$ cat src/rtl/btn_pkg.sv
// btn_pkg: key FSM states, default parameters and counter-width helper for button_conditioner.
package btn_pkg;

    typedef enum logic [1:0] {IDLE, DELAY, REPEAT, HELD} key_state_t;

    localparam int DEF_NUM_KEYS        = 2;
    localparam int DEF_DEBOUNCE_CYCLES = 1000000;
    localparam int DEF_REPEAT_DELAY    = 25000000;
    localparam int DEF_REPEAT_PERIOD   = 5000000;

    function automatic int cnt_width(input int max_val);
        return (max_val < 1) ? 1 : $clog2(max_val + 1);
    endfunction

endpackage

$ cat src/rtl/button_conditioner_key_channel.sv
// key_channel: synchroniser, debouncer, press/release strobes and per-key FSM for one key.
// Auto-repeat (DELAY/REPEAT states and repeat counter) is built only when BTN_AUTOREPEAT_EN is defined.
module key_channel
    import btn_pkg::*;
#(
    parameter int DEBOUNCE_CYCLES = DEF_DEBOUNCE_CYCLES,
    parameter int REPEAT_DELAY    = DEF_REPEAT_DELAY,
    parameter int REPEAT_PERIOD   = DEF_REPEAT_PERIOD
) (
    input  logic clk,
    input  logic rst,
    input  logic key_n,
    output logic key_level,
    output logic key_press,
    output logic key_release
);

    localparam int DW = cnt_width(DEBOUNCE_CYCLES - 1);
    localparam logic [DW-1:0] DB_LAST = DW'(DEBOUNCE_CYCLES - 1);

    logic [1:0]    sync;
    logic [DW-1:0] db_cnt;
    logic          differ, accept, press_evt, release_evt, press_nxt;
    key_state_t    state, state_nxt;

    // Illegal parameter sets leave this marker block in the elaborated hierarchy.
    if (DEBOUNCE_CYCLES < 2 || REPEAT_DELAY < 1 || REPEAT_PERIOD < 1) begin : g_bad_params
    end

    // The stable state is ~key_level, so the active-low sample differs when it equals key_level.
    assign differ      = sync[1] == key_level;
    assign accept      = differ && db_cnt == DB_LAST;
    assign press_evt   = accept && !key_level;
    assign release_evt = accept && key_level;

    always_ff @(posedge clk) begin
        if (rst) begin
            sync        <= 2'b11;
            db_cnt      <= '0;
            key_level   <= 1'b0;
            key_press   <= 1'b0;
            key_release <= 1'b0;
            state       <= IDLE;
        end else begin
            sync        <= {sync[0], key_n};
            db_cnt      <= (!differ || accept) ? '0 : db_cnt + 1'b1;
            key_level   <= key_level ^ accept;
            key_press   <= press_nxt;
            key_release <= release_evt;
            state       <= state_nxt;
        end
    end

`ifdef BTN_AUTOREPEAT_EN
    localparam int RMAX = (REPEAT_DELAY > REPEAT_PERIOD) ? REPEAT_DELAY : REPEAT_PERIOD;
    localparam int RW = cnt_width(RMAX - 1);
    localparam logic [RW-1:0] RD_LAST = RW'(REPEAT_DELAY - 1);
    localparam logic [RW-1:0] RP_LAST = RW'(REPEAT_PERIOD - 1);
    localparam logic [RW-1:0] R_SAT   = '1;

    logic [RW-1:0] rep_cnt, rep_cnt_nxt;
    logic          rep_hit;

    always_ff @(posedge clk) begin
        if (rst) rep_cnt <= '0;
        else     rep_cnt <= rep_cnt_nxt;
    end

    // A release always wins over a repeat that falls due on the same cycle.
    always_comb begin
        state_nxt   = state;
        rep_hit     = 1'b0;
        rep_cnt_nxt = '0;
        if (release_evt) begin
            state_nxt = IDLE;
        end else if (state == IDLE) begin
            state_nxt = press_evt ? DELAY : IDLE;
        end else begin
            rep_hit     = rep_cnt == ((state == DELAY) ? RD_LAST : RP_LAST);
            state_nxt   = rep_hit ? REPEAT : state;
            rep_cnt_nxt = rep_hit ? '0 : ((rep_cnt == R_SAT) ? rep_cnt : rep_cnt + 1'b1);
        end
        press_nxt = press_evt || rep_hit;
    end
`else
    always_comb begin
        state_nxt = state;
        if (release_evt)    state_nxt = IDLE;
        else if (press_evt) state_nxt = HELD;
        press_nxt = press_evt;
    end
`endif

endmodule

$ cat src/rtl/button_conditioner.sv
// button_conditioner: debounced press/release strobes for NUM_KEYS active-low push-buttons.
// Define BTN_AUTOREPEAT_EN to add auto-repeat strobes on key_press.
module button_conditioner
    import btn_pkg::*;
#(
    parameter int NUM_KEYS        = DEF_NUM_KEYS,
    parameter int DEBOUNCE_CYCLES = DEF_DEBOUNCE_CYCLES,
    parameter int REPEAT_DELAY    = DEF_REPEAT_DELAY,
    parameter int REPEAT_PERIOD   = DEF_REPEAT_PERIOD
) (
    input  logic                clk,
    input  logic                rst,
    input  logic [NUM_KEYS-1:0] key_n,
    output logic [NUM_KEYS-1:0] key_level,
    output logic [NUM_KEYS-1:0] key_press,
    output logic [NUM_KEYS-1:0] key_release
);

    for (genvar k = 0; k < NUM_KEYS; k++) begin : g_key
        key_channel #(
            .DEBOUNCE_CYCLES(DEBOUNCE_CYCLES),
            .REPEAT_DELAY   (REPEAT_DELAY),
            .REPEAT_PERIOD  (REPEAT_PERIOD)
        ) u_chan (
            .clk        (clk),
            .rst        (rst),
            .key_n      (key_n[k]),
            .key_level  (key_level[k]),
            .key_press  (key_press[k]),
            .key_release(key_release[k])
        );
    end

endmodule

$ cat config.mk
export PLATFORM = ihp-sg13g2
export DESIGN_NAME = button_conditioner
export DESIGN_NICKNAME = d
export VERILOG_FILES = /design/src/rtl/btn_pkg.sv /design/src/rtl/button_conditioner_key_channel.sv /design/src/rtl/button_conditioner.sv
export SDC_FILE = /design/constraint.sdc
export NUM_CORES = 1
export LEC_CHECK = 0
export BUFFER_PORTS_ARGS = -buffer_cell sg13g2_buf_2
export CORE_UTILIZATION = 60
export CTS_CLUSTER_DIAMETER = 40
export DETAILED_ROUTE_END_ITERATION = 7
export GPL_ROUTABILITY_DRIVEN = 0
export PLACE_DENSITY = 0.8
export SLEW_MARGIN = 10
export SYNTH_ARGS = -nofsm -noshare
export SYNTH_HDL_FRONTEND = slang
export SYNTH_HIERARCHICAL = 1
export SYNTH_SLANG_ARGS = --single-unit
$ cat constraint.sdc
create_clock -name clk -period 3.2 [get_ports clk]
set_clock_uncertainty 0.2 [all_clocks]
set_input_delay 0.16 -clock clk [delete_from_list [all_inputs] [get_ports clk]]
set_output_delay 0.16 -clock clk [all_outputs]
set_load 0.01 [all_outputs]
==> metrics.md, run 1 <==
| Metric | Value |
|---|---|
| PwrDens | `225.5 mW/mm^2` |
| Filler instances | `294` |
| Dpl hpwl | `3811 microns` |
| Endpoints failing hold | `0` |
| P_leak | `129.1 nW` |
| Vias per cell | `5.119` |
| RSZ-0062 raised after global routing | `no` |
| Achievable Freq | `628.9 MHz` |
| Relative slew slack | `85.99%` |
| Final setup vio count | `0` |
| Period utilisation layout | `49.69%` |
| Root Driver | `buf_4` |
| Sequential area share after synthesis | `57.64%` |
| Setup bufs post-CTS | `0` |
| Later-pin clock latency in the skew report | `0.23 ns` |
| Register-to-register setup slack | `1.61 ns` |
| Die width | `119.2 microns` |
| Metal4 routed WL | `54 microns` |
| Synth unique cells | `21` |
| #FFs+latches synth | `50` |
| Synth Warn # | `5` |
| Vias in the first global route | `1590` |
| Syn Area/Cell | `18.97 sq um` |
| Hold Path Stages | `1` |
| Overflow left after global routing | `0` |
| CTS Buffer Depth | `2` |
| Share of post-route cells with drive strength above 1 | `8.609%` |
| Slowest library cell on the worst path | `dfrbpq_1` |
| Peak supply drop | `1.682 mV` |
| CTS clk-pin slew, worst paths | `0.05 ns` |
| Final setup TNS | `0 ns` |
| Worst Setup End Kind | `flip-flop` |
| Tmin final | `1.590 ns` |
| Status | `finished, final reports clean` |
| CTS tree | `done` |
| Initial drt markers | `91` |
| Cts hold-fix bufs | `3` |
| WHS Endpoint | `g_key[1].u_chan/sync[1]$_SDFF_PP1_` |
| Hold slack | `0.09350 ns` |
| Slew Viols, Final | `0` |
| Cell Area, Synth | `0.004249 sq mm` |
| Family with the most delay on the worst path | `simple AND/OR/NAND/NOR gates` |
| Number of diodes | `0` |
| CP Launch Type | `flip-flop` |
| Port bufs | `9` |
| CTS sink cnt | `50` |
| Num CTS Buffers | `9` |
| Avg WL per Cell | `16.76 microns` |
| Total of max-cap violations | `0` |
| Largest net degree at the start of global routing | `9` |
| CTS H-Tree Depth | `3` |
| Core area | `0.006630 sq mm` |
| FP Rows | `21` |
| # DRC | `0` |
| Initial Util | `64.09%` |
| GRT Util Overall | `5.552%` |
| Worst slew pin tran | `0.3514 ns` |
| Worst EP required | `3.12 ns` |
| Most frequent cells in the layout | `dfrbpq_1 (50), tiehi (50), nor2_1 (40)` |
| Finished Core Util | `73.62%` |
| Die height | `119.2 microns` |
| Data arrival time of the worst path | `1.51 ns` |
| Die footprint | `0.01420 sq mm` |
| Via count | `1546` |
| Num ports | `10` |
| Antenna Violating Nets Remaining | `0` |
| Hold Crit Class | `flip-flop to flip-flop` |
| CP Buf/Inv Count | `1` |
| Hold_sp | `g_key[1].u_chan/sync[0]$_SDFF_PP1_` |
| R2R cell count | `6` |
| Top Layer Used | `Metal4` |
| Max-fanout violation count | `0` |
| Metal3 WL | `2310 microns` |
| Critical path class | `flip-flop to flip-flop` |
| Layout area overhead | `14.86%` |
| Count of non-filler cells in the finished layout | `302` |
| N_taps | `0` |
| Wire length on Metal2 | `2699 microns` |
| Critical Path, Cell by Cell | `and4_1 -> and3_1 -> nand4_1 -> nand2_2 -> buf_1 -> nor2_1` |
| Worst R2R Start | `g_key[1].u_chan/db_cnt[1]$_SDFF_PP0_` |
| Final #Nets | `302` |
| CTS resizes | `0` |
| First-pass GRT wire length | `8755 microns` |
| Antenna violations before repair | `0` |
| Length of the first detailed-routing pass in iterations | `4` |
| Wirelength, routed | `5063 microns` |
| Reg2reg end | `g_key[1].u_chan/db_cnt[2]$_SDFF_PP0_` |
| Placed cells | `284` |
| Critical Path Fanout Max | `8` |
| Crit path largest cell delay | `0.23 ns` |
| Mapped Cells | `224` |
-- worst register-to-register path, stage by stage (launching register included) --
cell and delay (ns):
dfrbpq_1 0.23, and4_1 0.22, and3_1 0.16, nand4_1 0.23
nand2_2 0.18, buf_1 0.18, nor2_1 0.07
-- power by group --
part | switching (mW) | internal, mW
Clock | 0.133 | 0.109
Combinational | 0.0116 | 0.00496
Sequential | 0.00139 | 0.840
-- layer usage --
layer,vias up,track usage (%)
Metal5,-,0
Metal4,0,0
Metal3,10,8.869
Metal2,648,13.93
Metal1,888,-
-- flip-flops by register name (all words and copies together) (netlist names) --
signal,count
g_key.u_chan/key_level,2
g_key.u_chan/key_release,2
g_key.u_chan/sync,4
g_key.u_chan/db_cnt,40
g_key.u_chan/key_press,2
-- stage by stage --
| step | total power [mW] | instance area, sq um | setup slack [ns] |
|---|---|---|---|
| 2_1_floorplan | 0.8637 | 4598 | 1.839 |
| 3_3_place_gp | 0.8664 | 4668 | 1.649 |
| 3_5_place_dp | 0.8669 | 4668 | 1.593 |
| 4_1_cts | 1.107 | 4881 | 1.600 |
| 5_1_grt | 1.135 | 4881 | 1.502 |
| 6_report | 1.101 | 4881 | 1.610 |
-- synth_stat cells (all sizes together) --
cell / instances / area share (%)
nor2b: 2 / 0.43
xor2: 18 / 6.1
nand3: 10 / 2.1
xnor2: 20 / 6.8
and3: 10 / 3.0
buf: 2 / 1.1
nor4: 6 / 2.0
and4: 2 / 0.68
inv: 6 / 0.77
nand2: 18 / 3.2
tiehi: 2 / 0.34
nand4: 12 / 3.1
nor2: 44 / 7.9
and2: 6 / 1.3
a21oi: 4 / 0.85
or2: 10 / 2.1
nor3: 2 / 0.43
dfrbpq: 50 / 58
-- cells by family (layout without fill, tap and decap cells) --
family,Yosys count,in the layout,synth area share (%)
and+or+nand+nor,122,122,26.30
buffers and inverters,8,38,1.879
xor gates and xnor gates,38,38,12.98
AOI/OAI and AO/OA,4,4,0.8540
other,2,50,0.3416
DFF,50,50,57.64
-- area by class of cell --
class / count / area [sq um] / share of cell area [%]
tie: 50 / 362.9 / 7.435
clock buffer: 9 / 130.6 / 2.677
sequential: 50 / 2449 / 50.19
multi-input combinational: 164 / 1706 / 34.94
timing repair buffer: 17 / 166.9 / 3.420
inverter: 6 / 32.66 / 0.6691
clock inverter: 6 / 32.66 / 0.6691
-- how the worst max path moves through the flow --
stage	from	endpoint	slack, ns	cells past startpoint
3_5_place_dp	g_key[1].u_chan/db_cnt[1]$_SDFF_PP0_	g_key[1].u_chan/db_cnt[2]$_SDFF_PP0_	1.59	6
3_3_place_gp	g_key[1].u_chan/db_cnt[1]$_SDFF_PP0_	g_key[1].u_chan/db_cnt[6]$_SDFF_PP0_	1.65	6
2_1_floorplan	g_key[0].u_chan/db_cnt[1]$_SDFF_PP0_	g_key[0].u_chan/db_cnt[19]$_SDFF_PP0_	1.84	5
6_report	g_key[1].u_chan/db_cnt[1]$_SDFF_PP0_	g_key[1].u_chan/db_cnt[2]$_SDFF_PP0_	1.61	6
5_1_grt	g_key[1].u_chan/db_cnt[1]$_SDFF_PP0_	g_key[1].u_chan/db_cnt[17]$_SDFF_PP0_	1.50	5
4_1_cts	g_key[1].u_chan/db_cnt[1]$_SDFF_PP0_	g_key[1].u_chan/db_cnt[2]$_SDFF_PP0_	1.60	6
Note: power is estimated with default switching activity, not from simulation.
==> run 2, diff against run 1 <==
- clock period: 3.2 -> 1.65 ns (I/O delays scaled with it)
==> run 2 against run 1 <==
- critical path depth fell by 1
- die area did not move
- count of clock-buffer cells in the layout unchanged
- register-to-register slack worse by 1.5 ns
- final cell count is 2.0% higher
- sequential power increased by 94%
- global-route usage grew 0.18 points
- hold slack gained 0.0011 ns
- non-clock buffer count increased by 6
==> metrics.md, run 2 (synthesized netlist as in run 1, its figures left out) <==
| Metric | Value |
|---|---|
| Crit path largest cell delay | `0.34 ns (+0.11 ns)` |
| Finished Core Util | `74.38% (+0.77 points)` |
| Hold slack | `0.09461 ns (+0.001106 ns)` |
| Most frequent cells in the layout | `dfrbpq_1 (50), tiehi (50), nor2_1 (40)` |
| Dpl hpwl | `3929 microns (+3.1%)` |
| CP Launch Type | `flip-flop` |
| Worst Setup End Kind | `flip-flop` |
| Largest Register | `g_key.u_chan/db_cnt` |
| Max-fanout violation count | `0 (unchanged)` |
| Share of post-route cells with drive strength above 1 | `9.740% (+1.1 points)` |
| CTS sink cnt | `50 (unchanged)` |
| CP Buf/Inv Count | `0 (-1)` |
| Overflow left after global routing | `0 (unchanged)` |
| Core area | `0.006630 sq mm (unchanged)` |
| RSZ-0062 raised after global routing | `no` |
| Family with the most delay on the worst path | `simple AND/OR/NAND/NOR gates` |
| GRT Util Overall | `5.733% (+0.18 points)` |
| Critical path class | `flip-flop to flip-flop` |
| Wirelength, routed | `5216 microns (+3.0%)` |
| Root Driver | `buf_4` |
| Final setup vio count | `0 (unchanged)` |
| Number of diodes | `0 (unchanged)` |
| CTS Buffer Depth | `2 (unchanged)` |
| Die width | `119.2 microns (unchanged)` |
| Num ports | `10 (unchanged)` |
| Die height | `119.2 microns (unchanged)` |
| Antenna violations before repair | `0 (unchanged)` |
| CTS resizes | `0 (unchanged)` |
| N_taps | `0 (unchanged)` |
| Endpoints failing hold | `0 (unchanged)` |
| First-pass GRT wire length | `9180 microns (+4.9%)` |
| CTS tree | `done` |
| Via count | `1573 (+1.7%)` |
| CP dominant cell by count | `nand4_1` |
| Largest register FFs | `40 (unchanged)` |
| Achievable Freq | `643.8 MHz (+2.4%)` |
| Worst EP required | `1.55 ns (-1.57 ns)` |
| Tmin final | `1.553 ns (-0.03696 ns)` |
| Vias in the first global route | `1678 (+5.5%)` |
| FP Rows | `21 (unchanged)` |
| Largest net degree at the start of global routing | `9 (unchanged)` |
| Hold Crit Class | `flip-flop to flip-flop` |
| Metal4 routed WL | `59 microns (+9.3%)` |
| Final #Nets | `308 (+2.0%)` |
| Worst slew pin tran | `0.3155 ns (-0.03591 ns)` |
| Antenna Violating Nets Remaining | `0 (unchanged)` |
| # DRC | `0 (unchanged)` |
| Initial Util | `64.09% (unchanged)` |
| Die footprint | `0.01420 sq mm (unchanged)` |
| Largest regs | `g_key.u_chan/db_cnt x40, g_key.u_chan/sync x4` |
| P_leak | `125.7 nW (-2.6%)` |
| Wire length on Metal2 | `2808 microns (+4.0%)` |
| Critical Path, Cell by Cell | `nand4_1 -> nor4_2 -> nand4_1 -> xor2_1 -> nor2_2` |
| Data arrival time of the worst path | `1.45 ns (-0.06 ns)` |
| Slowest library cell on the worst path | `nor4_2` |
| PwrDens | `431.4 mW/mm^2 (+91%)` |
| CTS clk-pin slew, worst paths | `0.05 ns (about the same)` |
| Metal3 WL | `2348 microns (+1.6%)` |
| Critical Path Fanout Max | `7 (-1)` |
| Total of max-cap violations | `0 (unchanged)` |
| Placed cells | `287 (+1.1%)` |
| Final setup TNS | `0 ns (unchanged)` |
| Layout area overhead | `16.05%` |
| Relative slew slack | `87.42% (+1.4 points)` |
| Vias per cell | `5.107 (-0.24%)` |
| Design Power | `2.128 mW (+93%)` |
| Slew Viols, Final | `0 (unchanged)` |
| Status | `finished, final reports clean` |
| Initial drt markers | `63 (-31%)` |
| Length of the first detailed-routing pass in iterations | `4 (unchanged)` |
| Avg WL per Cell | `16.94 microns (+1.0%)` |
| Period utilisation layout | `94.13% (+44 points)` |
| Port bufs | `9 (unchanged)` |
| Peak supply drop | `2.647 mV (+57%)` |
| Num CTS Buffers | `9 (unchanged)` |
| CTS H-Tree Depth | `3 (unchanged)` |
| Later-pin clock latency in the skew report | `0.22 ns (about the same)` |
| Count of non-filler cells in the finished layout | `308 (+2.0%)` |
[run 2: cell types whose count changed in the layout (fill, tap and decap cells not counted), sizes merged]
cell and change:
buf +6
[run 2: final timing paths]
kind              cells past startpoint  slack (ns)                            startpoint                               endpoint
setup / recovery                      5         0.1  g_key[0].u_chan/db_cnt[1]$_SDFF_PP0_  g_key[0].u_chan/db_cnt[17]$_SDFF_PP0_
hold / removal                        1        0.09    g_key[1].u_chan/sync[0]$_SDFF_PP1_     g_key[1].u_chan/sync[1]$_SDFF_PP1_
setup reg to reg                      5         0.1  g_key[0].u_chan/db_cnt[1]$_SDFF_PP0_  g_key[0].u_chan/db_cnt[17]$_SDFF_PP0_
hold reg to reg                       1        0.09    g_key[1].u_chan/sync[0]$_SDFF_PP1_     g_key[1].u_chan/sync[1]$_SDFF_PP1_
[run 2: metrics by stage]
step                area [sq um]  setup slack (ns)
global route                4932          0.003541
global placement            4694            0.1636
detailed placement          4694            0.1403
floorplan                   4598            0.2893
finish                      4932           0.09679
CTS                         4906           0.09156
[run 2: routing by layer]
metal / GRT usage [%] / up-vias / part of all wire (%)
Metal1: - / 892 / -
Metal2: 14.47 / 675 / 54
Metal3: 9.098 / 6 / 45
Metal4: 0 / 0 / 1.1
Metal5: 0 / - / 0
[run 2: layout make-up]
| class | count | area (sq um) |
|---|---|---|
| clock buffers | 9 | 130.6 |
| clock inverters | 6 | 32.66 |
| fillers | 296 | 1698 |
| inverters | 6 | 32.66 |
| multi-input cells | 164 | 1706 |
| flip-flops and latches | 50 | 2449 |
| tie cells | 50 | 362.9 |
| repair buffers | 23 | 217.7 |
[run 2: repair_timing]
item,4_1_cts,5_1_grt
setup endpoints to repair,0,4
hold buffers,3,0
setup buffers,0,3
hold endpoints to repair,13,0
[run 2: where the power goes]
part | internal, mW | switching, mW | total (mW)
Combinational | 0.0100 | 0.0225 | 0.0326
Sequential | 1.63 | 0.00238 | 1.63
Clock | 0.212 | 0.250 | 0.462
Total | 1.85 | 0.275 | 2.13
==> run 3, diff against run 2 <==
- CORE_UTILIZATION: 60 -> 30
- PLACE_DENSITY: 0.8 -> 0.45
==> run 3 against run 2 <==
- count of clock-buffer cells in the layout is the same
- wire length is 3.9% higher
- sequential share of layout area is 0.33 points lower
- flip-flop and latch count is the same
- design area rose by 0.66%
- first-iteration DRC count decreased by 14%
- worst setup slack better by 0.065 ns
- final cell count increased by 1.3%
- combinational power decreased by 2%
- sequential power is essentially flat
- critical endpoint is now g_key[0].u_chan/db_cnt[16]$_SDFF_PP0_
==> metrics.md, run 3 (synthesized netlist as in run 1, its figures left out) <==
| Metric | Value |
|---|---|
| Status | `finished, final reports clean` |
| Max-fanout violation count | `0 (unchanged)` |
| Data arrival time of the worst path | `1.41 ns (-0.04 ns)` |
| Largest Register | `g_key.u_chan/db_cnt` |
| Register area | `0.002449 sq mm (unchanged)` |
| Initial Util | `30.59% (-34 points)` |
| FP Rows | `31 (+48%)` |
| Die height | `154.0 microns (+29%)` |
| Crit path largest cell delay | `0.24 ns (-0.10 ns)` |
| Via count | `1534 (-2.5%)` |
| Die width | `154.0 microns (+29%)` |
| CTS Buffer Depth | `2 (unchanged)` |
| Num ports | `10 (unchanged)` |
| Wirelength, routed | `5418 microns (+3.9%)` |
| Largest regs | `g_key.u_chan/db_cnt x40, g_key.u_chan/sync x4` |
| Number of diodes | `0 (unchanged)` |
| CP Launch Type | `flip-flop` |
| Largest register FFs | `40 (unchanged)` |
| Critical path class | `flip-flop to flip-flop` |
| CTS resizes | `0 (unchanged)` |
| CTS H-Tree Depth | `3 (unchanged)` |
| Endpoints failing hold | `0 (unchanged)` |
| Root Driver | `buf_4` |
| Wire length on Metal2 | `2776 microns (-1.1%)` |
| Most frequent cells in the layout | `dfrbpq_1 (50), tiehi (50), nor2_1 (40)` |
| P_leak | `571.7 nW (+350%)` |
| Largest net degree at the start of global routing | `9 (unchanged)` |
| Critical Path, Cell by Cell | `and4_1 -> and3_1 -> nand4_1 -> nand2_2 -> buf_2 -> nor2_1` |
| Core area | `0.01389 sq mm (+110%)` |
| Final setup TNS | `0 ns (unchanged)` |
| Layout area overhead | `16.82%` |
| Final setup vio count | `0 (unchanged)` |
| Family with the most delay on the worst path | `simple AND/OR/NAND/NOR gates` |
| First-pass GRT wire length | `9280 microns (+1.1%)` |
| Peak supply drop | `4.930 mV (+86%)` |
| Metal3 WL | `2625 microns (+12%)` |
| Avg WL per Cell | `17.37 microns (+2.5%)` |
| Final #Nets | `312 (+1.3%)` |
| Num CTS Buffers | `9 (unchanged)` |
| Antenna Violating Nets Remaining | `0 (unchanged)` |
| Worst Setup End Kind | `flip-flop` |
| Tmin final | `1.488 ns (-0.06513 ns)` |
| Later-pin clock latency in the skew report | `0.23 ns (about the same)` |
| Worst EP required | `1.57 ns (+0.02 ns)` |
| Length of the first detailed-routing pass in iterations | `4 (unchanged)` |
| Period utilisation layout | `90.19% (-3.9 points)` |
| Design Power | `2.149 mW (+1.0%)` |
| Achievable Freq | `672.0 MHz (+4.4%)` |
| Initial drt markers | `54 (-14%)` |
| Filler instances | `889 (+200%)` |
| CP Buf/Inv Count | `1 (+1)` |
| Worst slew pin tran | `0.1870 ns (-0.1285 ns)` |
| # DRC | `0 (unchanged)` |
| Vias in the first global route | `1637 (-2.4%)` |
| GRT Util Overall | `3.425% (-2.3 points)` |
| Total of max-cap violations | `0 (unchanged)` |
| CTS clk-pin slew, worst paths | `0.05 ns (about the same)` |
| Port bufs | `9 (unchanged)` |
| Relative slew slack | `92.54% (+5.1 points)` |
| Register-to-register setup slack | `0.16 ns (+0.07 ns)` |
| Die footprint | `0.02372 sq mm (+67%)` |
| Slew Viols, Final | `0 (unchanged)` |
| Share of post-route cells with drive strength above 1 | `10.26% (+0.52 points)` |
| Metal4 routed WL | `15 microns (-75%)` |
| Antenna violations before repair | `0 (unchanged)` |
| CTS tree | `done` |
| PwrDens | `432.9 mW/mm^2 (+0.34%)` |
| N_taps | `0 (unchanged)` |
| Critical Path Fanout Max | `8 (+1)` |
| Overflow left after global routing | `0 (unchanged)` |
| Multi-input logic area | `0.001706 sq mm (unchanged)` |
| Slowest library cell on the worst path | `and4_1` |
| Hold Crit Class | `flip-flop to flip-flop` |
| Dpl hpwl | `3903 microns (-0.66%)` |
| CTS sink cnt | `50 (unchanged)` |
| Vias per cell | `4.917 (-3.7%)` |
| RSZ-0062 raised after global routing | `no` |
## run 3: cell types whose count changed in the layout (fill, tap and decap cells not counted)
cell / before / now
buf_1: 7 / 9
buf_2: 13 / 15
## run 3: report_power, final
part	internal (mW)	switching, mW
Clock	0.212	0.273
Sequential	1.63	0.00225
Combinational	0.0101	0.0219
## run 3: path summary, 6_finish.rpt
| kind | start | endpoint | depth (start not counted) |
|---|---|---|---|
| max | g_key[0].u_chan/db_cnt[1]$_SDFF_PP0_ | g_key[0].u_chan/db_cnt[16]$_SDFF_PP0_ | 6 |
| min | g_key[0].u_chan/sync[0]$_SDFF_PP1_ | g_key[0].u_chan/sync[1]$_SDFF_PP1_ | 1 |
| max reg2reg | g_key[0].u_chan/db_cnt[1]$_SDFF_PP0_ | g_key[0].u_chan/db_cnt[16]$_SDFF_PP0_ | 6 |
| min reg2reg | g_key[0].u_chan/sync[0]$_SDFF_PP1_ | g_key[0].u_chan/sync[1]$_SDFF_PP1_ | 1 |
## run 3: area by class of cell
cell class | instances | share of cell area (%)
sequential | 50 | 49.34
multi-input combinational | 164 | 34.36
tie | 50 | 7.310
timing repair buffer | 27 | 5.044
clock buffer | 9 | 2.632
clock inverter | 6 | 0.6579
inverter | 6 | 0.6579
## run 3: routing by layer
layer	up-vias	global-route usage (%)	part of all wire, %
Metal5	-	0	0
Metal1	901	-	-
Metal3	6	5.823	48
Metal4	0	0	0.28
Metal2	627	8.132	51
## run 3: per-stage QoR
step	hold slack [ns]	instance area [sq um]	setup WS (ns)	cells	utilization, %
final	0.08721	4964	0.1619	312	35.73
after global routing	0.09774	4964	0.01854	312	35.73
after CTS	0.09016	4917	0.09229	306	35.39
after detailed placement	0.03605	4705	0.1182	288	33.86
after global placement	0.03852	4705	0.1548	288	33.86
after floorplan	-0.06478	4598	0.2893	272	-
## run 3: what timing repair did
item / 4_1_cts / 5_1_grt
setup buffers: 0 / 6
endpoints found under the hold margin: 16 / 0
setup endpoints to repair: 0 / 6
hold buffers: 3 / 0
